## src/rtl/uart_tx_fifo.sv

```systemverilog
// Byte FIFO feeding UartTX: buffers host writes and launches one frame at a time,
// pacing on trc_i and flagging frames whose start never appears.
module uart_tx_fifo #(
  parameter int DEPTH         = 16,
  parameter int BIT_N         = 8,
  parameter int START_TIMEOUT = 64
) (
  input  logic                     clk,
  input  logic                     rst,
  input  logic                     wr_en_i,
  input  logic [BIT_N-1:0]         wr_data_i,
  output logic                     full_o,
  output logic                     empty_o,
  output logic [$clog2(DEPTH):0]   count_o,
  output logic                     ovf_o,
  input  logic                     ovf_clr_i,
  output logic                     tmo_o,
  output logic [BIT_N-1:0]         data_o,
  output logic                     data_rdy_o,
  input  logic                     trc_i
);
  localparam int AW = $clog2(DEPTH);
  localparam int TW = $clog2(START_TIMEOUT) + 1;

  typedef enum logic [1:0] {IDLE, LAUNCH, WAIT_START, WAIT_DONE} state_t;

  state_t           state, state_nx;
  logic [BIT_N-1:0] mem [DEPTH];
  logic [AW:0]      wr_ptr, rd_ptr;
  logic [TW-1:0]    timer;
  logic             pop, wr_acc, ovf_set, tmo_set, timer_clr, timer_inc;

  assign count_o    = wr_ptr - rd_ptr;
  assign empty_o    = (count_o == '0);
  assign full_o     = (count_o == (AW+1)'(DEPTH));
  assign data_rdy_o = (state == LAUNCH);

  // A pop frees a slot in the same cycle, so a write alongside it is never dropped.
  assign pop     = (state == IDLE) && !empty_o;
  assign wr_acc  = wr_en_i && (!full_o || pop);
  assign ovf_set = wr_en_i && full_o && !pop;

  always_ff @(posedge clk) begin
    if (wr_acc) mem[wr_ptr[AW-1:0]] <= wr_data_i;
  end

  always_ff @(posedge clk or posedge rst) begin
    if (rst) begin
      wr_ptr <= '0;
      rd_ptr <= '0;
      data_o <= '0;
      ovf_o  <= 1'b0;
      tmo_o  <= 1'b0;
    end else begin
      if (wr_acc) wr_ptr <= wr_ptr + 1'b1;
      if (pop) begin
        rd_ptr <= rd_ptr + 1'b1;
        data_o <= mem[rd_ptr[AW-1:0]];
      end
      if (ovf_set)        ovf_o <= 1'b1;
      else if (ovf_clr_i) ovf_o <= 1'b0;
      if (tmo_set) tmo_o <= 1'b1;
    end
  end

  always_ff @(posedge clk or posedge rst) begin
    if (rst) begin
      state <= IDLE;
      timer <= '0;
    end else begin
      state <= state_nx;
      if (timer_clr)      timer <= '0;
      else if (timer_inc) timer <= timer + 1'b1;
    end
  end

  always_comb begin
    state_nx  = state;
    tmo_set   = 1'b0;
    timer_clr = 1'b0;
    timer_inc = 1'b0;
    case (state)
      IDLE:       if (pop) state_nx = LAUNCH;
      LAUNCH: begin
        timer_clr = 1'b1;
        state_nx  = WAIT_START;
      end
      WAIT_START: begin
        if (trc_i) begin
          state_nx = WAIT_DONE;
        end else if (timer == TW'(START_TIMEOUT - 1)) begin
          // The byte is abandoned; the transmitter never acknowledged it.
          tmo_set  = 1'b1;
          state_nx = IDLE;
        end else begin
          timer_inc = 1'b1;
        end
      end
      WAIT_DONE:  if (!trc_i) state_nx = IDLE;
      default:    state_nx = IDLE;
    endcase
  end
endmodule

```

## config.mk

```make
export PLATFORM = asap7
export DESIGN_NAME = uart_tx_fifo
export DESIGN_NICKNAME = d
export VERILOG_FILES = /design/src/rtl/uart_tx_fifo.sv
export SDC_FILE = /design/constraint.sdc
export NUM_CORES = 1
export LEC_CHECK = 0
export BUFFER_PORTS_ARGS = -buffer_cell BUFx3_ASAP7_75t_R
export CAP_MARGIN = 10
export CORE_UTILIZATION = 30
export CORNER = BC
export CTS_BUF_LIST = BUFx8_ASAP7_75t_R
export DETAILED_ROUTE_END_ITERATION = 10
export SYNTH_ARGS = -nofsm -noshare
export SYNTH_HDL_FRONTEND = slang
export SYNTH_SLANG_ARGS = --single-unit
```

## constraint.sdc

```tcl
# times in ps, capacitances in fF
create_clock -name clk -period 285 [get_ports clk]
set_clock_uncertainty 5 [all_clocks]
set_input_delay 42.75 -clock clk [delete_from_list [all_inputs] [get_ports clk]]
set_output_delay 42.75 -clock clk [all_outputs]
set_load 1 [all_outputs]
```

==> results of run 1 <==
==> final cells by class <==
class                      count  area, um2  area share
multi-input combinational    562       55.0       0.421
sequential                   157       48.3       0.370
timing repair buffer          90       9.70      0.0742
inverter                     158       7.06      0.0540
tap                          144       4.20      0.0321
clock buffer                  17       2.97      0.0228
clock inverter                15       2.16      0.0165
tie                           29       1.27     0.00971
==> timing repair <==
item	4_1_cts	5_1_grt
hold buffers	2	0
gates resized for setup	33	2
setup buffers	3	3
hold endpoints to repair	2	0
endpoints found under the setup margin	147	148
cloned	9	1
pin swaps	64	21
==> cell usage in the layout (no fill, tap or decap), drive strengths merged <==
cell / Yosys / final
CKINVDC: 0 / 4
OR3: 63 / 63
NAND2: 85 / 86
OR2: 3 / 3
XNOR2: 11 / 11
AND2: 13 / 13
XOR2: 7 / 7
AOI21: 1 / 1
FA: 1 / 1
AO221: 1 / 1
AO32: 1 / 1
AO21: 124 / 124
AOI221: 1 / 1
AOI22: 1 / 1
NOR2: 18 / 18
AND3: 111 / 111
TIEHI: 1 / 29
OR4: 3 / 3
OA211: 61 / 61
OA21: 51 / 51
DFFASRHQN: 29 / 29
BUF: 62 / 107
INV: 158 / 169
OAI21: 5 / 5
DFFHQN: 128 / 128
==> flip-flops by register name (all words and copies together) (netlist names) <==
name / cells
state: 2
mem: 128
ovf_o: 1
wr_ptr: 5
rd_ptr: 5
timer: 7
tmo_o: 1
data_o: 8
==> report_power, final <==
part,switching [W],internal [W],leakage [nW]
clock network,0.000363,0.000305,3.67
registers,0.000228,0.00155,23.3
logic,0.00140,0.00148,51.9
total,0.00199,0.00333,78.9
==> metal layers <==
metal | global-route usage | share of wire
M2 | 0.180 | 0.45
M3 | 0.126 | 0.46
M4 | 0.0191 | 0.090
M5 | 0.00973 | 0.0069
M6 | 0 | 0
M7 | 0 | 0
==> worst reg2reg max path: stages, from the launching register on <==
cell and delay (ps):
DFFASRHQNx1 49, INVx3 8, AND2x4 15, FAx1 23, BUFx3 19, XNOR2x2 25
XNOR2x2 24, INVx2 6, OR4x1 34, OA211x2 37, BUFx6f 20, BUFx6f 18
AND3x1 12, AO21x1 16
==> final timing paths <==
kind / startpoint / to / slack [ps]
max: rd_ptr[0]$_DFFE_PP0P_ / empty_o / -31
min: wr_en_i / ovf_o$_DFFE_PP0P_ / 7
max reg2reg: rd_ptr[0]$_DFFE_PP0P_ / mem[9][1]$_DFFE_PP_ / -27
min reg2reg: tmo_o$_DFFE_PP0P_ / tmo_o$_DFFE_PP0P_ / 33
max in group asynchronous: rst / timer[0]$_DFFE_PP0P_ / 211
min in group asynchronous: rst / wr_ptr[4]$_DFFE_PP0P_ / 33
==> through the flow <==
step / hold slack [ps] / setup WS, ps / power, W / util
final: 6.52 / -30.5 / 0.00532 / 0.344
after global routing: 4.60 / -39.0 / 0.00550 / 0.344
after CTS: 4.10 / -30.6 / 0.00528 / 0.343
after detailed placement: 33.1 / -17.6 / 0.00455 / 0.323
after global placement: 32.3 / -16.4 / 0.00454 / 0.323
after floorplan: 30.9 / -14.0 / 0.00410 / -
==> cell families after synthesis <==
logic type	after synthesis	share of synthesized area
simple gates	296	0.229
compound gates	246	0.215
buf+inv	220	0.110
flops	157	0.419
xor+xnor	18	0.0251
fa+ha+maj	1	0.00177
other cells	1	0.000379
==> impl_metrics.py, run 1 <==
metrics = {
    "finish": {
        "finalInstanceArea_um2": 131,
        "final_cell_count_no_fill": 1172,
        "syn_to_final_growth_pct": 13.2,
        "drive_gt1_frac": 0.301,
        "nFillCells": 1788,
        "fin_nets": 1029,
        "antenna_cells": 0,
    },
    "logic_synthesis": {
        "synth.most_common_cell": "INVx1",
        "yosys.area.top_type": "DFFHQNx1",
        "ys_seq_area_frac": 0.419,
        "avgSynthCellArea_um2": 0.123,
        "synth_common_cells": "154 x INVx1, 128 x DFFHQNx1, 110 x AND3x1",
        "synth_top_flop_cell": "DFFHQNx1",
        "ys_types": 36,
        "synth_area_leaders": "DFFHQNx1 32%, DFFASRHQNx1 9.5%, AND3x1 8.3%",
        "yosys_warnings": 1,
        "syn_area_um2": 115,
        "yosysTopAreaCellShare": 0.323,
        "synth_cells": 939,
        "synth-async-reset-ratio": 0.185,
        "ys_seq_elements": 157,
    },
    "drt": {
        "drc": 0,
        "first_pass_iters": 5,
        "m2_length_mm": 1.17,
        "wl_mm": 2.62,
        "route.m3.wl_mm": 1.20,
        "vias_per_cell": 7.05,
        "antenna_left": 0,
        "dr.first_iter.drc_count": 146,
        "wl_m4_um": 236,
        "vias": 8258,
        "wl_per_cell_um": 2.24,
    },
    "floorplan": {
        "core_um2": 380,
        "num_rows": 72,
        "die_w_um": 21.6,
        "start_util": 0.304,
        "fp.dieH_um": 21.6,
        "ios": 31,
        "dieArea_um2": 467,
    },
    "grt": {
        "grt_max_degree": 106,
        "grtUsageTotal": 0.0685,
        "grt_overflow": 0,
        "grt_pass1_vias": 7263,
        "grt_pass1_wl_mm": 3.96,
    },
    "critical_path": {
        "cp_max_fo": 3,
        "crit_family": "flip-flops",
        "worst-setup-path-type": "flip-flop to output port",
        "cp-end-kind": "output port",
        "arrival_ps": 268,
        "crit_slowest_cell": "DFFASRHQNx1",
        "cp.required_ps": 237,
        "crit_cells": 10,
        "crit_chain": "INVx3 -> AND2x4 -> FAx1 -> BUFx3 -> XNOR2x2 -> XNOR2x2 -> AND2x4 -> OA21x2 -> AND2x2 -> BUFx3",
        "critPathBufInv": 3,
        "r2r.worst_path.cells": 13,
        "cpPeakStageDelay_ps": 49,
        "start_kind": "flip-flop",
    },
    "clock_tree": {
        "clockBufferDepth": 2,
        "h-tree-depth": 4,
        "numCtsBuffers": 17,
        "clk_pin_slew_ps": 15,
        "clock-sinks": 157,
        "cts_root_buffer": "BUFx8",
        "clk_latency_ps": 51,
        "cts_tree": "done",
    },
    "sta": {
        "setup-tns-final_ps": -2897,
        "fin_crit_ps": 316,
        "hold_viol": 0,
        "rsz0062_at_grt": "yes",
        "fmax_ghz": 3.17,
        "tightestPinTransition_ps": 185,
        "setup_slack_ps": -30.5,
        "finalSetupViolCount": 147,
        "min_period_over_period": 1.11,
        "slew-limit-headroom": 0.422,
        "maxSlewViolCount": 0,
    },
    "power": {
        "peakVddDrop_mv": 13.2,
        "power_density_mw_per_mm2": 40700,
        "leakagePower_nw": 78.9,
    },
    "place": {
        "io_buffers": 30,
        "place_area_um2": 123,
        "dp_cells": 1122,
        "hpwl_mm": 1.64,
        "gp_congestion": 0.549,
    },
    "status": {
        "violations": "negative setup slack",
        "status": "finished, violations left",
    },
    "hold_path": {
        "holdPathStages": 2,
        "hold_class": "primary input to flip-flop",
    },
    "flow_run": {
        "drv_cap": 0,
    },
}
Note: power is estimated with default switching activity, not from simulation.
==> inputs of run 2 (changes only) <==
==> constraint.sdc (replaced) <==
# times in ps, capacitances in fF
create_clock -name clk -period 300 [get_ports clk]
set_clock_uncertainty 5 [all_clocks]
set_input_delay 45 -clock clk [delete_from_list [all_inputs] [get_ports clk]]
set_output_delay 45 -clock clk [all_outputs]
set_load 1 [all_outputs]
==> run 2 against run 1 <==
  * Die area did not move
  * Register-to-register slack improved by 12 ps
  * Design area rose by 1.6%
  * The flow still finishes with violations (negative setup slack)
  * Sequential power fell by 5%
  * Worst setup slack improved by 13 ps
  * Sequential share of layout area fell by 0.59 points
==> impl_metrics.py, run 2 (synthesis gave the netlist of run 1 again) <==
metrics = {
    "clock_tree": {
        "h-tree-depth": 4,
        "clockBufferDepth": 2,
        "cts_root_buffer": "BUFx8",
        "clk_latency_ps": 50,
        "clk_pin_slew_ps": 16,
        "numCtsBuffers": 17,
        "clock-sinks": 157,
        "cts_tree": "done",
        "cts_hold_buf": 0,
    },
    "sta": {
        "maxSlewViolCount": 0,
        "hold_viol": 0,
        "fmax_ghz": 3.15,
        "finalSetupViolCount": 113,
        "min_period_over_period": 1.06,
        "rsz0062_at_grt": "yes",
        "setup_slack_ps": -17.2,
        "fin_crit_ps": 317,
        "tightestPinTransition_ps": 178,
        "slew-limit-headroom": 0.444,
    },
    "grt": {
        "grt_pass1_vias": 7026,
        "grtUsageTotal": 0.0670,
        "grt_overflow": 0,
        "grt_pass1_wl_mm": 3.87,
        "grt_max_degree": 106,
    },
    "place": {
        "gp_congestion": 0.564,
        "io_buffers": 30,
        "dp_cells": 1122,
        "hpwl_mm": 1.63,
    },
    "finish": {
        "final_cell_mix": "152 x INVx1, 128 x DFFHQNx1, 110 x AND3x1, 104 x AO21x1, 74 x NAND2x1",
        "regArea_um2": 48.3,
        "antenna_cells": 0,
        "final_common_cell": "INVx1",
        "largest_register_ffs": 128,
        "final_cell_count_no_fill": 1182,
        "syn_to_final_growth_pct": 15.1,
        "multi_input_area_um2": 55.1,
        "drive_gt1_frac": 0.310,
        "nFillCells": 1810,
        "fin_nets": 1039,
        "fin_util": 0.350,
    },
    "floorplan": {
        "die_w_um": 21.6,
        "fp.dieH_um": 21.6,
        "dieArea_um2": 467,
        "num_rows": 72,
        "ios": 31,
        "core_um2": 380,
        "start_util": 0.304,
    },
    "drt": {
        "drc": 0,
        "vias_per_cell": 7.10,
        "wl_mm": 2.65,
        "antenna_left": 0,
        "wl_per_cell_um": 2.24,
        "dr.first_iter.drc_count": 229,
        "first_pass_iters": 4,
        "vias": 8395,
    },
    "status": {
        "status": "finished, violations left",
        "violations": "negative setup slack",
    },
    "hold_path": {
        "hold_class": "primary input to flip-flop",
        "hp-start": "trc_i",
    },
    "critical_path": {
        "cp_max_fo": 3,
        "worst-setup-path-type": "flip-flop to output port",
        "timing.rr.start": "rd_ptr[0]$_DFFE_PP0P_",
        "start_kind": "flip-flop",
        "arrival_ps": 267,
        "critical_path.startpoint": "rd_ptr[0]$_DFFE_PP0P_",
        "cp-end-kind": "output port",
        "cp.required_ps": 250,
    },
    "power": {
        "power_density_mw_per_mm2": 38800,
        "power_w": 0.00516,
        "leakagePower_nw": 81.5,
        "peakVddDrop_mv": 10.8,
    },
    "flow_run": {
        "drv_cap": 0,
    },
}
[run 2: changes by cell type in the layout (fill, tap and decap cells not counted), moves of 3 or more]
cell	previous run	this run
INVx4	6	3
BUFx2	5	2
BUFx3	54	63
BUFx6f	29	26
[run 2: metal layers]
layer	GRT usage	vias to the layer above	routed length (um)
M7	0	-	0
M6	0	0	0
M5	0.0116	0	22
M4	0.0157	17	250
M3	0.122	446	1190
M2	0.179	4689	1190
M1	-	3243	-
[run 2: area by class of cell]
| type | instances | share of cell area |
|---|---|---|
| Inverter | 158 | 0.0530 |
| Sequential cell | 157 | 0.364 |
| Tie cell | 29 | 0.00955 |
| Clock buffer | 17 | 0.0224 |
| Tap cell | 144 | 0.0316 |
| Multi-Input combinational cell | 563 | 0.415 |
| Clock inverter | 15 | 0.0195 |
| Timing Repair Buffer | 99 | 0.0854 |
[run 2: where the power goes]
part | total (W) | leakage, nW | switching, W | internal (W)
Clock | 0.000660 | 3.86 | 0.000363 | 0.000297
Combinational | 0.00282 | 54.3 | 0.00136 | 0.00146
Sequential | 0.00168 | 23.3 | 0.000214 | 0.00147
[run 2: worst max-delay path: stages (launching register included)]
cell         delay, ps
DFFASRHQNx1         47
INVx2                8
AND2x4              15
FAx1                22
BUFx3               19
XNOR2x2             24
XNOR2x2             22
AND2x2              16
OA21x2              17
AND2x2              14
BUFx3               12
[run 2: repair_timing]
item | in CTS | in global routing
resized for setup | 20 | 36
cloned | 7 | 6
setup endpoints to repair | 88 | 143
setup buffers | 2 | 14
pin swaps | 61 | 62
[run 2: path summary, 6_finish.rpt]
path | end | slack [ps] | cells past startpoint
setup / recovery | empty_o | -17 | 10
hold / removal | state[0]$_DFFE_PP0P_ | 3 | 3
setup reg to reg | mem[5][6]$_DFFE_PP_ | -15 | 13
hold reg to reg | tmo_o$_DFFE_PP0P_ | 33 | 1
max in group asynchronous | wr_ptr[2]$_DFFE_PP0P_ | 228 | 2
min in group asynchronous | data_o[2]$_DFFE_PP0P_ | 33 | 2
[run 2: metrics by stage]
stage	hold WS, ps	TNS [ps]	instance area (um2)	setup slack [ps]
after global placement	32.2	-90.1	122	-4.35
after detailed placement	33.1	-326	122	-7.53
after global routing	0.758	-1509	133	-25.4
after CTS	0.324	-398	129	-19.0
after floorplan	30.9	0	117	0.278
final	3.09	-926	133	-17.2
==> inputs of run 3 (changes only) <==
--- a/config.mk
+++ b/config.mk
@@ -11,6 +11,7 @@
 export CORNER = BC
 export CTS_BUF_LIST = BUFx8_ASAP7_75t_R
 export DETAILED_ROUTE_END_ITERATION = 10
+export MAX_ROUTING_LAYER = M5
 export SYNTH_ARGS = -nofsm -noshare
 export SYNTH_HDL_FRONTEND = slang
 export SYNTH_SLANG_ARGS = --single-unit
==> run 3 against run 2 <==
  * The run still ends with negative setup slack unresolved
  * Global-route usage is 1.9 points higher
  * Largest power group unchanged
  * Flip-flop and latch count unchanged
  * Critical endpoint unchanged
  * Non-clock buffer count shrank 11
==> impl_metrics.py, run 3 (synthesis gave the netlist of run 1 again) <==
metrics = {
    "floorplan": {
        "fp.dieH_um": 21.6,
        "ios": 31,
        "core_um2": 380,
        "die_w_um": 21.6,
        "num_rows": 72,
        "dieArea_um2": 467,
        "start_util": 0.304,
    },
    "grt": {
        "grt_overflow": 0,
        "grtUsageTotal": 0.0856,
        "grt_max_degree": 106,
        "grt_pass1_vias": 7192,
        "grt_pass1_wl_mm": 3.84,
    },
    "finish": {
        "drive_gt1_frac": 0.298,
        "nFillCells": 1781,
        "final_common_cell": "INVx1",
        "antenna_cells": 0,
        "fin_nets": 1027,
        "syn_to_final_growth_pct": 12.1,
        "finalInstanceArea_um2": 129,
        "largest_register_ffs": 128,
        "final_cell_count_no_fill": 1170,
        "fin_util": 0.341,
        "final_cell_mix": "155 x INVx1, 128 x DFFHQNx1, 110 x AND3x1, 104 x AO21x1, 73 x NAND2x1",
    },
    "drt": {
        "drc": 0,
        "vias_per_cell": 7.02,
        "wl_m4_um": 208,
        "first_pass_iters": 4,
        "m2_length_mm": 1.16,
        "antenna_left": 0,
        "dr.first_iter.drc_count": 179,
        "route.m3.wl_mm": 1.14,
        "wl_per_cell_um": 2.17,
        "highest_layer": "M5",
        "wl_mm": 2.54,
        "vias": 8215,
    },
    "power": {
        "leakagePower_nw": 78.3,
        "peakVddDrop_mv": 12.3,
        "power_density_mw_per_mm2": 38700,
    },
    "critical_path": {
        "r2r.worst_path.cells": 12,
        "rr_endpoint": "mem[14][2]$_DFFE_PP_",
        "cpPeakStageDelay_ps": 46,
        "crit_top_cell": "BUFx3",
        "r2r_slack_ps": -5,
        "cp.required_ps": 250,
        "start_kind": "flip-flop",
        "cp-end-kind": "output port",
        "crit_chain": "INVx2 -> AND2x4 -> FAx1 -> OR2x2 -> AO221x1 -> AND3x2 -> BUFx3 -> OA21x2 -> AND2x2 -> BUFx3",
        "crit_slowest_cell": "DFFASRHQNx1",
        "cp_max_fo": 3,
        "critical_path.startpoint": "rd_ptr[0]$_DFFE_PP0P_",
        "worst-setup-path-type": "flip-flop to output port",
        "arrival_ps": 262,
        "timing.rr.start": "rd_ptr[0]$_DFFE_PP0P_",
    },
    "clock_tree": {
        "clock-sinks": 157,
        "clk_pin_slew_ps": 13,
        "clk_latency_ps": 52,
        "clockBufferDepth": 2,
        "cts_root_buffer": "BUFx8",
        "cts_tree": "done",
        "numCtsBuffers": 17,
        "h-tree-depth": 4,
    },
    "place": {
        "place_area_um2": 122,
        "gp_congestion": 0.597,
        "dp_cells": 1121,
        "place_ws_ps": -7.76,
        "hpwl_mm": 1.63,
        "io_buffers": 30,
    },
    "hold_path": {
        "holdPathEnd": "state[0]$_DFFE_PP0P_",
        "hp-start": "trc_i",
        "hold_class": "primary input to flip-flop",
        "holdPathStages": 3,
    },
    "sta": {
        "min_period_over_period": 1.04,
        "fin_crit_ps": 312,
        "fmax_ghz": 3.20,
        "tightestPinTransition_ps": 204,
        "slew-limit-headroom": 0.363,
        "finalSetupViolCount": 29,
        "hold_viol": 0,
        "setup_slack_ps": -12.3,
        "rsz0062_at_grt": "yes",
        "maxSlewViolCount": 0,
        "hold_ws_ps": 3.20,
    },
    "status": {
        "violations": "negative setup slack",
        "status": "finished, violations left",
    },
    "flow_run": {
        "drv_cap": 0,
    },
}
[run 3: critical path, delay by kind of cell, from the launching register on]
kind	cells	cell delay [ps]
buffers and inverters	3	34
AO/OA/AOI/OAI	2	37
AND/OR/NAND/NOR	4	73
adder cells (fa/ha/maj)	1	23
flip-flops	1	46
[run 3: routing by layer]
layer  global-route usage  vias up
M3                  0.119      388
M2                  0.174     4585
M1                      -     3217
M6                      -        0
M4                 0.0155       25
M5                 0.0135        0
M7                      -        -
[run 3: timing repair]
action,4_1_cts,5_1_grt
setup endpoints to repair,25,117
pin swaps,3,62
gates cloned,1,4
resized for setup,5,31
setup buffers,2,10
hold buffers,0,0
[run 3: layout make-up]
class	count	area [um2]	area share
Clock inverter	15	1.25	0.00969
Clock buffer	17	2.97	0.0230
Tie cell	29	1.27	0.00980
Tap cell	144	4.20	0.0325
Multi-Input combinational cell	562	55.0	0.425
Sequential cell	157	48.3	0.373
Timing Repair Buffer	88	9.37	0.0725
Inverter	158	7.04	0.0544
[run 3: through the flow]
step                total power (W)  TNS (ps)
finish                      0.00501      -107
global route                0.00517      -589
CTS                         0.00492     -28.4
detailed placement          0.00430      -124
global placement            0.00429     -47.7
floorplan                   0.00388         0
[run 3: worst max-delay path by stage]
stage | cells past startpoint | to | slack (ps)
4_1_cts | 10 | empty_o | -15
6_report | 10 | empty_o | -12
5_1_grt | 10 | empty_o | -22
3_3_place_gp | 11 | wr_ptr[4]$_DFFE_PP0P_ | -5
3_5_place_dp | 11 | wr_ptr[4]$_DFFE_PP0P_ | -8
2_1_floorplan | 13 | mem[15][3]$_DFFE_PP_ | 0.3
[run 3: power breakdown]
group | switching, W | internal [W]
clock | 0.000331 | 0.000285
combinational | 0.00131 | 0.00140
sequential | 0.000216 | 0.00147
total | 0.00186 | 0.00315
